### config.mk
export PLATFORM = ihp-sg13g2
export DESIGN_NAME = disp_src_sel
export DESIGN_NICKNAME = d
export VERILOG_FILES = /design/src/rtl/disp_pkg.sv /design/src/rtl/btn_debounce.sv /design/src/rtl/disp_src_sel.sv
export SDC_FILE = /design/constraint.sdc
export NUM_CORES = 1
export LEC_CHECK = 0
export ABC_AREA = 1
export BUFFER_PORTS_ARGS = -buffer_cell sg13g2_buf_4
export CAP_MARGIN = 20
export CELL_PAD_IN_SITES_DETAIL_PLACEMENT = 1
export CELL_PAD_IN_SITES_GLOBAL_PLACEMENT = 2
export CORE_UTILIZATION = 29
export CTS_CLUSTER_SIZE = 6
export DETAILED_ROUTE_END_ITERATION = 10
export GPL_ROUTABILITY_DRIVEN = 0
export HOLD_SLACK_MARGIN = 0.08
export PLACE_DENSITY = 0.94
export SYNTH_ARGS = -nofsm -noshare
export SYNTH_HDL_FRONTEND = slang
export SYNTH_SLANG_ARGS = --single-unit
### constraint.sdc
create_clock -name clk -period 3.54 [get_ports clk]
set_input_delay 0.885 -clock clk [delete_from_list [all_inputs] [get_ports clk]]
set_output_delay 0.885 -clock clk [all_outputs]
set_load 0.01 [all_outputs]
### src/rtl/disp_pkg.sv
// Shared definitions for the display source selector.
//   - Source-index constants (SRC_PC..SRC_MEM) as driven on src_idx.
//   - FSM state encoding for the show/hold controller.
//   - Default debounce length (20 ms at a 50 MHz clock).
//   - src_mux: picks one of the four 32-bit debug words by index.
package disp_pkg;

  localparam int unsigned DATA_W = 32;
  localparam int unsigned SRC_W  = 2;

  localparam logic [SRC_W-1:0] SRC_PC    = 2'd0;
  localparam logic [SRC_W-1:0] SRC_INSTR = 2'd1;
  localparam logic [SRC_W-1:0] SRC_ALU   = 2'd2;
  localparam logic [SRC_W-1:0] SRC_MEM   = 2'd3;

  localparam int unsigned DEBOUNCE_CYC_DEFAULT = 1000000;

  typedef enum logic {
    StShow = 1'b0,
    StHold = 1'b1
  } disp_state_e;

  function automatic logic [DATA_W-1:0] src_mux(
    input logic [SRC_W-1:0]  idx,
    input logic [DATA_W-1:0] pc,
    input logic [DATA_W-1:0] instr,
    input logic [DATA_W-1:0] alu,
    input logic [DATA_W-1:0] mem
  );
    logic [DATA_W-1:0] word;
    case (idx)
      SRC_INSTR: word = instr;
      SRC_ALU:   word = alu;
      SRC_MEM:   word = mem;
      default:   word = pc;
    endcase
    return word;
  endfunction

endpackage

### src/rtl/btn_debounce.sv
// Push-button conditioner: 2-flop synchroniser, stability counter, debounced
// level and a one-cycle press pulse on each accepted 0->1 transition.
// Ports:
//   clk   - system clock, rising edge
//   rst_n - synchronous active-low reset
//   btn   - raw asynchronous button input
//   level - debounced button level
//   press - one-cycle pulse, coincident with level rising
module btn_debounce
  import disp_pkg::*;
#(
  parameter int unsigned DEBOUNCE_CYC = DEBOUNCE_CYC_DEFAULT
) (
  input  logic clk,
  input  logic rst_n,
  input  logic btn,
  output logic level,
  output logic press
);

  // Counter only has to reach DEBOUNCE_CYC-1; the flip happens on the edge
  // that would otherwise take it to DEBOUNCE_CYC.
  localparam int unsigned CntW = (DEBOUNCE_CYC > 1) ? $clog2(DEBOUNCE_CYC) : 1;
  localparam logic [CntW-1:0] CntMax = CntW'(DEBOUNCE_CYC - 1);

  logic            sync1_q, sync2_q;
  logic            level_q, level_d;
  logic            press_q, press_d;
  logic [CntW-1:0] cnt_q, cnt_d;

  always_comb begin
    cnt_d   = '0;
    level_d = level_q;
    press_d = 1'b0;
    // Any cycle where the synchronised input agrees with the level restarts
    // the count, so a single bounce back discards all accumulated stability.
    if (sync2_q != level_q) begin
      if (cnt_q == CntMax) begin
        level_d = sync2_q;
        press_d = sync2_q;
      end else begin
        cnt_d = cnt_q + CntW'(1);
      end
    end
  end

  always_ff @(posedge clk) begin
    if (!rst_n) begin
      sync1_q <= 1'b0;
      sync2_q <= 1'b0;
      level_q <= 1'b0;
      press_q <= 1'b0;
      cnt_q   <= '0;
    end else begin
      sync1_q <= btn;
      sync2_q <= sync1_q;
      level_q <= level_d;
      press_q <= press_d;
      cnt_q   <= cnt_d;
    end
  end

  assign level = level_q;
  assign press = press_q;

endmodule

### src/rtl/disp_src_sel.sv
// Display source selector for the 7-segment debug display.
// btn_next cycles the shown word through pc/instr/alu/mem; btn_hold freezes
// the shown word. Both buttons are synchronised and debounced on-chip.
// Build option: define DISP_HOLD_EN to build the hold function; without it
// btn_hold is ignored, the controller always shows and hold_led stays 0.
// Ports:
//   clk       - 50 MHz system clock, rising edge
//   rst_n     - synchronous active-low reset
//   btn_next  - raw button, advance source
//   btn_hold  - raw button, toggle freeze
//   src_pc, src_instr, src_alu, src_mem - candidate 32-bit words
//   data32    - registered word for the display driver
//   src_idx   - selected source (0 pc, 1 instr, 2 alu, 3 mem)
//   hold_led  - high while frozen
module disp_src_sel
  import disp_pkg::*;
#(
  parameter int unsigned DEBOUNCE_CYC = DEBOUNCE_CYC_DEFAULT
) (
  input  logic              clk,
  input  logic              rst_n,
  input  logic              btn_next,
  input  logic              btn_hold,
  input  logic [DATA_W-1:0] src_pc,
  input  logic [DATA_W-1:0] src_instr,
  input  logic [DATA_W-1:0] src_alu,
  input  logic [DATA_W-1:0] src_mem,
  output logic [DATA_W-1:0] data32,
  output logic [SRC_W-1:0]  src_idx,
  output logic              hold_led
);

  logic next_level, next_press;
  logic hold_press;
  logic unused_levels;

  btn_debounce #(
    .DEBOUNCE_CYC(DEBOUNCE_CYC)
  ) u_next_db (
    .clk  (clk),
    .rst_n(rst_n),
    .btn  (btn_next),
    .level(next_level),
    .press(next_press)
  );

`ifdef DISP_HOLD_EN
  logic hold_level;

  btn_debounce #(
    .DEBOUNCE_CYC(DEBOUNCE_CYC)
  ) u_hold_db (
    .clk  (clk),
    .rst_n(rst_n),
    .btn  (btn_hold),
    .level(hold_level),
    .press(hold_press)
  );

  assign unused_levels = next_level ^ hold_level;
`else
  assign hold_press    = 1'b0;
  assign unused_levels = next_level ^ btn_hold;
`endif

  disp_state_e       state_q;
  logic [SRC_W-1:0]  idx_q;
  logic [DATA_W-1:0] data_q;
  logic              hold_led_q;

  always_ff @(posedge clk) begin
    if (!rst_n) begin
      state_q    <= StShow;
      idx_q      <= SRC_PC;
      data_q     <= '0;
      hold_led_q <= 1'b0;
    end else begin
      // Sampling uses the pre-edge state, so the edge that enters HOLD still
      // captures a fresh word and that word is what stays frozen.
      if (state_q == StShow) begin
        data_q <= src_mux(idx_q, src_pc, src_instr, src_alu, src_mem);
      end
      unique case (state_q)
        StShow: begin
          // A hold press wins; a coincident next press is dropped.
          if (hold_press) begin
            state_q    <= StHold;
            hold_led_q <= 1'b1;
          end else if (next_press) begin
            idx_q <= idx_q + SRC_W'(1);
          end
        end
        StHold: begin
          if (hold_press) begin
            state_q    <= StShow;
            hold_led_q <= 1'b0;
          end
        end
      endcase
    end
  end

  assign data32   = data_q;
  assign src_idx  = idx_q;
  assign hold_led = hold_led_q;

endmodule

==> results of run 1 <==
-- cell usage after synthesis --
master    instances
and3_1            1
dfrbpq_1         58
nor2_1           22
inv_8             1
a21oi_1          35
nor2b_1           2
and2_1            2
nor3_2            4
nand2_2           2
o21ai_1           4
nand4_1           4
or4_1             1
xor2_1            1
nand3_1           3
buf_1            18
nor2_2            1
inv_2             1
nor3_1           15
nor4_1            1
nand2_1          14
tielo             1
nor2b_2           1
a22oi_1          64
inv_1            20
tiehi             1
nand2b_2          1
-- critical path, delay by kind of cell, from the launching register on --
kind             cells  cell delay [ps]
AND/OR/NAND/NOR     11             1570
flip-flops           1              210
-- per-layer routing --
metal	wire (µm)	part of all wire [%]	track usage [%]
Metal5	0	0	0
Metal4	209	1.3	0
Metal2	8440	53	19.5
Metal3	7210	45	12.3
-- area by class of cell --
type,count,area (µm²),area share [%]
clock buffers,17,392,4.84
clock inverters,6,32.7,0.403
inverters,22,134,1.66
multi-input cells,178,1730,21.4
flip-flops and latches,58,2840,35.1
tie cells,59,428,5.29
repair buffers,186,2540,31.4
-- cells in the final DEF, fill, tap and decap left out, types with 2 or more instances in the layout --
cell / synthesis / layout
buf_4: 0 / 165
a22oi_1: 64 / 64
dfrbpq_1: 58 / 58
tiehi: 1 / 58
a21oi_1: 35 / 35
inv_1: 20 / 26
nor2_1: 22 / 22
buf_1: 18 / 22
buf_8: 0 / 16
nor3_1: 15 / 15
nand2_1: 14 / 14
nor3_2: 4 / 4
nand4_1: 4 / 4
o21ai_1: 4 / 4
nand3_1: 3 / 3
nor2b_1: 2 / 2
nand2_2: 2 / 2
and2_1: 2 / 2
-- metrics by stage --
step	instance area [µm²]	hold WS, ps	total power [mW]	std cells
floorplan	5270	239	0.942	335
global placement	7680	251	1.05	503
detailed placement	7680	255	1.05	503
CTS	8100	266	1.60	526
global route	8100	289	1.64	526
finish	8100	262	1.59	526
-- worst max path at each step --
stage                                                end  slack, ps  depth (start not counted)
after floorplan           u_next_db.cnt_q[19]$_SDFF_PP0_       1940                         11
after global placement    u_next_db.cnt_q[19]$_SDFF_PP0_       1680                          8
after detailed placement  u_next_db.cnt_q[17]$_SDFF_PP0_       1610                         11
after CTS                 u_next_db.cnt_q[17]$_SDFF_PP0_       1600                         11
after global routing      u_next_db.cnt_q[17]$_SDFF_PP0_       1320                         11
final                     u_next_db.cnt_q[19]$_SDFF_PP0_       1650                         11
-- cell families (layout without fill, tap and decap cells) --
family / after synthesis / count (layout)
other: 2 / 59
buffers and inverters: 40 / 231
DFF: 58 / 58
AOI/OAI and AO/OA: 103 / 103
and+or+nand+nor: 74 / 74
xor gates and xnor gates: 1 / 1
-- power groups by stage --
stage	logic [mW]	registers [mW]	clock network (mW)
6_report	0.137	0.910	0.542
5_1_grt	0.147	0.910	0.585
4_1_cts	0.137	0.910	0.556
3_5_place_dp	0.136	0.918	0
3_3_place_gp	0.134	0.917	0
2_1_floorplan	0.0215	0.921	0
-- flip-flops by register name (all words and copies together) (netlist names) --
name               flops
u_next_db.level        1
u_next_db.sync1_q      1
u_next_db.cnt_q       20
src_idx                2
u_next_db.sync2_q      1
data32                32
u_next_db.press        1
==> qor.csv, run 1 <==
metric,value,unit
status,"complete, but fails checks",
violations,fanout limit,
worstMarginPinSlew,277,ps
clk_latency,330,ps
rrSetupSlack,1650,ps
crit_slowest_cell,nand4_1,
routedWlPerCell,30.1,µm
cap_violations,0,
p_int,1.34,mW
grt_pass1_vias,2979,
min_period,1890,ps
postCtsHoldBufs,0,
synth-xor-area-share,0.299,%
drc,0,
cts_buffers,17,
critical_path_class,reg -> reg,
post-route-period-util,53.3,%
r2r_start,u_next_db.cnt_q[0]$_SDFF_PP0_,
slew_violations,0,
ant_nets,0,
cts_tree,built,
synth_compound_area_share,21.6,%
worstHoldStart,u_next_db.sync1_q$_SDFF_PN0_,
critPathMaxStageDelay,240,ps
worstReg2RegEnd,u_next_db.cnt_q[19]$_SDFF_PP0_,
nWellTaps,0,
end_kind,register,
swShare,15.5,%
synth_area_leaders,"dfrbpq_1 59%, a22oi_1 14%, a21oi_1 6.5%",
viasPerCell,5.29,
ios,167,
rsz0062_at_grt,no,
ys_types,26,
clkSinkCount,58,
cts.htree.levels,4,
ff2ff_path_depth,11,
synth_top_area_cell,dfrbpq_1,
p_leak,510,nW
cts_root_buf,buf_4,
hold_class,reg -> reg,
die-area,27000,µm²
wl,15.9,mm
yosysWarnings,1,
hold_depth,2,
crit_path_frequent_cell,nor3_2,
dpl.hpwl,13.6,mm
grt_max_degree,17,
area_growth,66.9,%
final_util,50.5,%
p_seq_share,57.2,%
hold_viol_final,0,
syn-cell-area,4850,µm²
grt.overflow.total,0,
die_height,164,µm
fp.coreArea,16000,µm²
fillCellCount,1099,
grt_antenna_before_repair,0,
yosys.area_share.simple,13.8,%
final_nets,654,
combPwrFrac,8.6,%
required,3750,ps
die_x,164,µm
synth-seq-cells,58,
grt_pass1_wl,22.5,mm
synth_comb_area_leader,compound AO/OA/AOI/OAI gates,
clock_power_share,34.1,%
critical_path.max_fanout,4,
post_synth.cell_area_avg,17.5,µm²
start_kind,register,
crit_start,u_next_db.cnt_q[0]$_SDFF_PP0_,
drv_fanout,1,
drt_iter0_drc,149,
power-per-cell-area,196,nW/µm²
crit_arrival,2100,ps
switchingPower,0.246,mW
yosysSeqAreaShare,58.6,%
min_to,u_next_db.sync2_q$_SDFF_PN0_,
grtUsageTotal,7.78,%
place_ws,1610,ps
setup-tns-final,0,ps
clock_path_buffers,2,
postCtsSetupBuffers,0,
yosys.area.top_type_share,58.6,%
setup_ws,1650,ps
vias,2781,
dr.pass1.iters,6,
crit_chain,nand2_2 -> nor3_2 -> nand4_1 -> nor3_2 -> nand3_1 -> nor3_2 -> nand3_1 -> nor3_2 -> nand2_2 -> nand2b_2 -> nor2b_2,
syn_inst,278,
synth_mux_area_share,0,%
clock_skew,4.33,ps
std_cell_rows,33,
post_cts_resized,0,
port_buffers,164,
vdd_ir_drop_max,3.99,mV
drive_above_1_share,36.5,%
clk_pin_slew,30,ps
setup_viol,0,
initial_utilization,30.2,%
clock.fmax,530,MHz
diodes,0,
worst_slew_margin_rel,88.9,%
Power figures use the tool's default switching activity.
==> run 2: changes to the inputs <==
--- a/config.mk
+++ b/config.mk
@@ -5,17 +5,17 @@
 export SDC_FILE = /design/constraint.sdc
 export NUM_CORES = 1
 export LEC_CHECK = 0
-export ABC_AREA = 1
+export ABC_AREA = 0
 export BUFFER_PORTS_ARGS = -buffer_cell sg13g2_buf_4
 export CAP_MARGIN = 20
 export CELL_PAD_IN_SITES_DETAIL_PLACEMENT = 1
 export CELL_PAD_IN_SITES_GLOBAL_PLACEMENT = 2
-export CORE_UTILIZATION = 29
+export CORE_UTILIZATION = 31
 export CTS_CLUSTER_SIZE = 6
 export DETAILED_ROUTE_END_ITERATION = 10
 export GPL_ROUTABILITY_DRIVEN = 0
 export HOLD_SLACK_MARGIN = 0.08
-export PLACE_DENSITY = 0.94
+export PLACE_DENSITY = 0.9
 export SYNTH_ARGS = -nofsm -noshare
 export SYNTH_HDL_FRONTEND = slang
 export SYNTH_SLANG_ARGS = --single-unit
==> constraint.sdc (replaced) <==
create_clock -name clk -period 1.8 [get_ports clk]
set_input_delay 0.45 -clock clk [delete_from_list [all_inputs] [get_ports clk]]
set_output_delay 0.45 -clock clk [all_outputs]
set_load 0.01 [all_outputs]
==> run 2 against run 1 <==
The run still ends with fanout limit unresolved. Sequential share of layout area decreased by 2.8 points. First-iteration DRC count down 44%. Hold slack better by 3.8 ps. Clock power grew 96%. Synthesized area grew 14%. Final area grew 8.8%. Wire length is 8.3% lower. Total power rose by 97%. Critical path type is now reg -> out. Critical endpoint is now src_idx[1].
==> qor.csv, run 2 <==
metric,value,unit,change
status,"complete, but fails checks",,
violations,fanout limit,,
crit_arrival,1050,ps,-1050 ps
synth-seq-cells,58,,unchanged
fillCellCount,1126,,+2.5%
crit_chain,buf_2 -> buf_4,,
cts_buffers,17,,unchanged
critical_path_class,reg -> out,,
final_cell_mix,"165 x buf_4, 58 x dfrbpq_1, 58 x tiehi",,
nWellTaps,0,,unchanged
required,1350,ps,-2400 ps
cts_root_buf,buf_4,,
worst_slew_margin_rel,86.8,%,-2.1 points
hold_class,reg -> reg,,
yosys.area.top_type_share,51.2,%,-7.4 points
post_synth.cell_area_avg,22.7,µm²,+30%
drc,0,,unchanged
cap_violations,0,,unchanged
largest_reg_flops,32,,unchanged
clkSinkCount,58,,unchanged
port_buffers,164,,unchanged
clock_path_buffers,2,,unchanged
setup-tns-final,0,ps,unchanged
die_x,169,µm,+2.7%
die-area,28500,µm²,+5.5%
dr.pass1.iters,4,,-2
drt_iter0_drc,84,,-44%
critPathMaxStageDelay,360,ps,+120 ps
grt_pass1_wl,21.7,mm,-3.7%
std_cell_rows,35,,+6.1%
dpl.hpwl,12.4,mm,-8.9%
dp_cells,470,,-6.6%
hold_viol_final,0,,unchanged
stdcell_area,8820,µm²,+8.8%
synth_top_area_cell,dfrbpq_1,,
grt.overflow.total,0,,unchanged
wl,14.5,mm,-8.3%
yosys-top-cells-count,"58 x dfrbpq_1, 39 x and2_1, 32 x mux4_1",,
vdd_ir_drop_max,9.17,mV,+130%
clock_skew,4.71,ps,+0.381 ps
clock.fmax,668,MHz,
setup_viol,0,,unchanged
synth_area_leaders,"dfrbpq_1 51%, mux4_1 22%, and2_1 6.4%",,
min_period,1500,ps,
grt_pass1_vias,2879,,-3.4%
drive_above_1_share,37.9,%,+1.4 points
grtUsageTotal,7.10,%,-0.68 points
layout.cells.non_filler,493,,-6.3%
cts.htree.levels,4,,unchanged
cp_num_buf_inv,2,,+2
postCtsSetupBuffers,0,,unchanged
end_kind,primary output,,
routedWlPerCell,29.5,µm,-2.2%
die_height,169,µm,+2.7%
cts_tree,built,,
ys_types,27,,+3.8%
critical_path.max_fanout,8,,+4
post-route-period-util,83.2,%,
crit_family,flip-flops,,
power-per-cell-area,355,nW/µm²,+81%
rsz0062_at_grt,no,,
grt_antenna_before_repair,0,,unchanged
vias,2489,,-10%
final_common_cell,buf_4,,
drv_fanout,1,,unchanged
syn-cell-area,5550,µm²,+14%
clk_latency,330,ps,about the same
grt_max_degree,17,,unchanged
ant_nets,0,,unchanged
initial_utilization,31.4,%,+1.2 points
clk_pin_slew,30,ps,about the same
placed_area,8390,µm²,+9.3%
syn_inst,244,,-12%
synth_most_common_cell,dfrbpq_1,,
final_nets,621,,-5.0%
diodes,0,,unchanged
start_kind,register,,
slew_violations,0,,unchanged
yosysWarnings,1,,unchanged
p_leak,582,nW,+14%
ios,167,,unchanged
yosysSeqAreaShare,51.2,%,-7.4 points
worstMarginPinSlew,331,ps,+53.4 ps
synthFlopType,dfrbpq_1,,
area_growth,58.8,%,
post_cts_resized,0,,unchanged
fp.coreArea,17700,µm²,+10%
crit_slowest_cell,dfrbpq_1,,
postCtsHoldBufs,0,,unchanged
viasPerCell,5.05,,-4.5%
## run 2: cell types whose count changed after synthesis, moves of 9 or more
cell / previous run / this run
nor4_1: 1 / 10
inv_1: 20 / 8
a21oi_1: 35 / 1
nor3_1: 15 / 6
and2_1: 2 / 39
xnor2_1: 0 / 13
mux4_1: 0 / 32
a22oi_1: 64 / 0
## run 2: logic make-up after synthesis
logic type / count (synthesis) / synth area share [%]
compound gates: 3 / 0.490
other cells: 2 / 0.262
flops: 58 / 51.2
simple gates: 104 / 17.1
xor+xnor: 18 / 4.71
buf+inv: 23 / 2.97
mux: 36 / 23.3
## run 2: final timing paths
check                                      from                             end  slack, ps  depth (start not counted)
setup / recovery        src_idx[1]$_SDFFE_PN0P_                      src_idx[1]        300                          2
hold / removal     u_next_db.sync1_q$_SDFF_PN0_    u_next_db.sync2_q$_SDFF_PN0_        270                          1
setup reg to reg  u_next_db.cnt_q[7]$_SDFF_PP0_  u_next_db.cnt_q[17]$_SDFF_PP0_        350                          4
hold reg to reg    u_next_db.sync1_q$_SDFF_PN0_    u_next_db.sync2_q$_SDFF_PN0_        270                          1
## run 2: layout make-up
class	count	area, µm²	share of cell area, %
repair buffers	184	2550	28.9
inverters	8	43.5	0.494
flip-flops and latches	58	2840	32.2
clock buffers	17	392	4.45
clock inverters	6	32.7	0.370
multi-input cells	161	2530	28.7
tie cells	59	428	4.86
## run 2: layer usage
layer | vias to the layer above | wire length (µm) | global-route usage (%)
Metal5 | - | 0 | 0
Metal4 | 0 | 152 | 0
Metal3 | 24 | 6760 | 11.6
Metal2 | 1071 | 7620 | 17.4
Metal1 | 1394 | - | -
## run 2: metrics by stage
| step | power (mW) | utilization (%) | hold WS (ps) | setup WS [ps] |
|---|---|---|---|---|
| 2_1_floorplan | 1.88 | - | 249 | 610 |
| 3_5_place_dp | 2.09 | 47.5 | 254 | 384 |
| 3_3_place_gp | 2.08 | 47.5 | 256 | 436 |
| 4_1_cts | 3.17 | 49.9 | 259 | 285 |
| 6_report | 3.13 | 49.9 | 266 | 302 |
| 5_1_grt | 3.25 | 49.9 | 240 | 224 |
## run 2: report_power, final
part           internal, mW  switching (mW)  total [mW]
combinational         0.206          0.0791       0.285
clock                 0.678           0.378        1.06
sequential             1.78         0.00823        1.79
==> run 3: changes to the inputs <==
--- a/config.mk
+++ b/config.mk
@@ -10,12 +10,12 @@
 export CAP_MARGIN = 20
 export CELL_PAD_IN_SITES_DETAIL_PLACEMENT = 1
 export CELL_PAD_IN_SITES_GLOBAL_PLACEMENT = 2
-export CORE_UTILIZATION = 31
+export CORE_UTILIZATION = 28
 export CTS_CLUSTER_SIZE = 6
 export DETAILED_ROUTE_END_ITERATION = 10
 export GPL_ROUTABILITY_DRIVEN = 0
 export HOLD_SLACK_MARGIN = 0.08
-export PLACE_DENSITY = 0.9
+export PLACE_DENSITY = 0.86
 export SYNTH_ARGS = -nofsm -noshare
 export SYNTH_HDL_FRONTEND = slang
 export SYNTH_SLANG_ARGS = --single-unit
==> constraint.sdc (replaced) <==
create_clock -name clk -period 1.3 [get_ports clk]
set_input_delay 0.325 -clock clk [delete_from_list [all_inputs] [get_ports clk]]
set_output_delay 0.325 -clock clk [all_outputs]
set_load 0.01 [all_outputs]
==> run 3 against run 2 <==
The flow still finishes with violations (fanout limit). Sequential cell count unchanged. Non-clock buffer count increased by 13. Total power increased by 73%. First-iteration DRC count decreased by 3.6%. Sequential power increased by 39%. Critical path depth unchanged. Global-route usage decreased by 0.25 points. Largest cell class unchanged. Highest routed layer is now Metal5.
==> qor.csv, run 3 (synthesis results as in run 2) <==
metric,value,unit,change
place_ws,22.1,ps,-362 ps
worstMarginPinSlew,245,ps,-86.2 ps
grt_pass1_vias,2936,,+2.0%
min_to,u_next_db.sync1_q$_SDFF_PN0_,,
port_buffers,164,,unchanged
grt.overflow.total,0,,unchanged
setup-tns-final,0,ps,unchanged
critPathMaxStageDelay,310,ps,-50 ps
drc,0,,unchanged
r2r_start,u_next_db.cnt_q[3]$_SDFF_PP0_,,
min_period,1200,ps,
area_growth,67.6,%,
diodes,0,,unchanged
status,"complete, but fails checks",,
vias,2540,,+2.0%
grt_antenna_before_repair,0,,unchanged
routedWlPerCell,30.2,µm,+2.4%
setup_ws,101,ps,-201 ps
final_util,48.8,%,-1.2 points
wl_metal4,33,µm,-78%
clock.fmax,834,MHz,
crit_chain,buf_1 -> buf_4,,
dpl.hpwl,13.2,mm,+6.7%
die_height,176,µm,+4.1%
ant_nets,0,,unchanged
stdcell_area,9300,µm²,+5.5%
rrSetupSlack,110,ps,-240 ps
final_cell_mix,"167 x buf_4, 58 x tiehi, 57 x dfrbpq_1",,
wl,15.3,mm,+5.1%
vdd_ir_drop_max,17.2,mV,+87%
grt_pass1_wl,22.7,mm,+4.7%
clk_pin_slew,30,ps,about the same
critical_path_class,reg -> out,,
power-per-cell-area,581,nW/µm²,+64%
dp_cells,479,,+1.9%
metal3_length,6.31,mm,-6.6%
fp.coreArea,19100,µm²,+8.0%
violations,fanout limit,,
hold_class,in -> reg,,
wl_metal2,8.92,mm,+17%
worstHoldStart,btn_next,,
postCtsHoldBufs,0,,unchanged
clock_skew,3.78,ps,-0.928 ps
final_nets,634,,+2.1%
clock_path_buffers,2,,unchanged
post-route-period-util,92.2,%,
placed_area,8470,µm²,+0.97%
critical_path.max_fanout,8,,unchanged
clk_latency,290,ps,-40 ps
worstReg2RegEnd,u_next_db.cnt_q[17]$_SDFF_PP0_,,
hold_depth,2,,+1
cts_buffers,17,,unchanged
start_kind,register,,
crit_slowest_cell,dfrbpq_1,,
largest_reg_flops,32,,unchanged
end_kind,primary output,,
ios,167,,unchanged
dr.pass1.iters,4,,unchanged
slew_violations,0,,unchanged
cts.htree.levels,4,,unchanged
std_cell_rows,36,,+2.9%
grt_max_degree,17,,unchanged
drt_iter0_drc,81,,-3.6%
layout.cells.non_filler,506,,+2.6%
crit_arrival,870,ps,-180 ps
p_leak,653,nW,+12%
nWellTaps,0,,unchanged
initial_utilization,29.1,%,-2.3 points
fin_hold_ws,193,ps,-73.2 ps
die-area,30900,µm²,+8.4%
worst_slew_margin_rel,90.2,%,+3.4 points
power,5.40,mW,+73%
ff2ff_path_depth,6,,+2
final_common_cell,buf_4,,
cts_tree,built,,
drive_above_1_share,37.7,%,-0.18 points
cap_violations,0,,unchanged
setup_viol,0,,unchanged
drv_fanout,1,,unchanged
clkSinkCount,58,,unchanged
die_x,176,µm,+4.1%
viasPerCell,5.02,,-0.57%
hold_viol_final,0,,unchanged
required,980,ps,-370 ps
cts_root_buf,buf_8,,
grtUsageTotal,6.84,%,-0.25 points
run 3: how the worst max path moves through the flow:
stage                                    from                        endpoint  slack, ps  depth (start not counted)
6_report              src_idx[0]$_SDFFE_PN0P_                      src_idx[0]        100                          2
3_5_place_dp   u_next_db.cnt_q[14]$_SDFF_PP0_  u_next_db.cnt_q[17]$_SDFF_PP0_         20                          4
4_1_cts         u_next_db.cnt_q[3]$_SDFF_PP0_  u_next_db.cnt_q[17]$_SDFF_PP0_         20                          4
5_1_grt         u_next_db.cnt_q[3]$_SDFF_PP0_  u_next_db.cnt_q[17]$_SDFF_PP0_        -20                          6
3_3_place_gp   u_next_db.cnt_q[14]$_SDFF_PP0_  u_next_db.cnt_q[17]$_SDFF_PP0_         60                          4
2_1_floorplan   u_next_db.cnt_q[7]$_SDFF_PP0_  u_next_db.cnt_q[18]$_SDFF_PP0_        110                          4
run 3: what timing repair did:
item                                    4_1_cts  5_1_grt
hold endpoints to repair                      0        0
endpoints found under the setup margin        2        9
setup buffers                                 0        4
pin swaps                                     1        4
resized for setup                             1        2
gates cloned                                  0        0
run 3: power by group:
group	internal, mW	switching (mW)	total [mW]
sequential	2.47	0.0107	2.48
clock	1.85	0.674	2.52
combinational	0.286	0.113	0.399
total	4.61	0.797	5.40
run 3: final cells by class:
| cell class | instances | area, µm² |
|---|---|---|
| Clock buffer | 17 | 749 |
| Clock inverter | 6 | 32.7 |
| Fill cell | 1221 | 9770 |
| Inverter | 8 | 43.5 |
| Multi-Input combinational cell | 161 | 2540 |
| Sequential cell | 58 | 2840 |
| Tie cell | 59 | 428 |
| Timing Repair Buffer | 197 | 2660 |
run 3: per-layer routing:
metal | global-route usage [%] | part of all wire (%)
Metal5 | 0 | 0.072
Metal4 | 0 | 0.22
Metal3 | 10.2 | 41
Metal2 | 18.0 | 58
run 3: critical path, delay by kind of cell, from the launching register on:
family	cells	cell delay (ps)
buffers and inverters	2	280
flip-flops	1	310
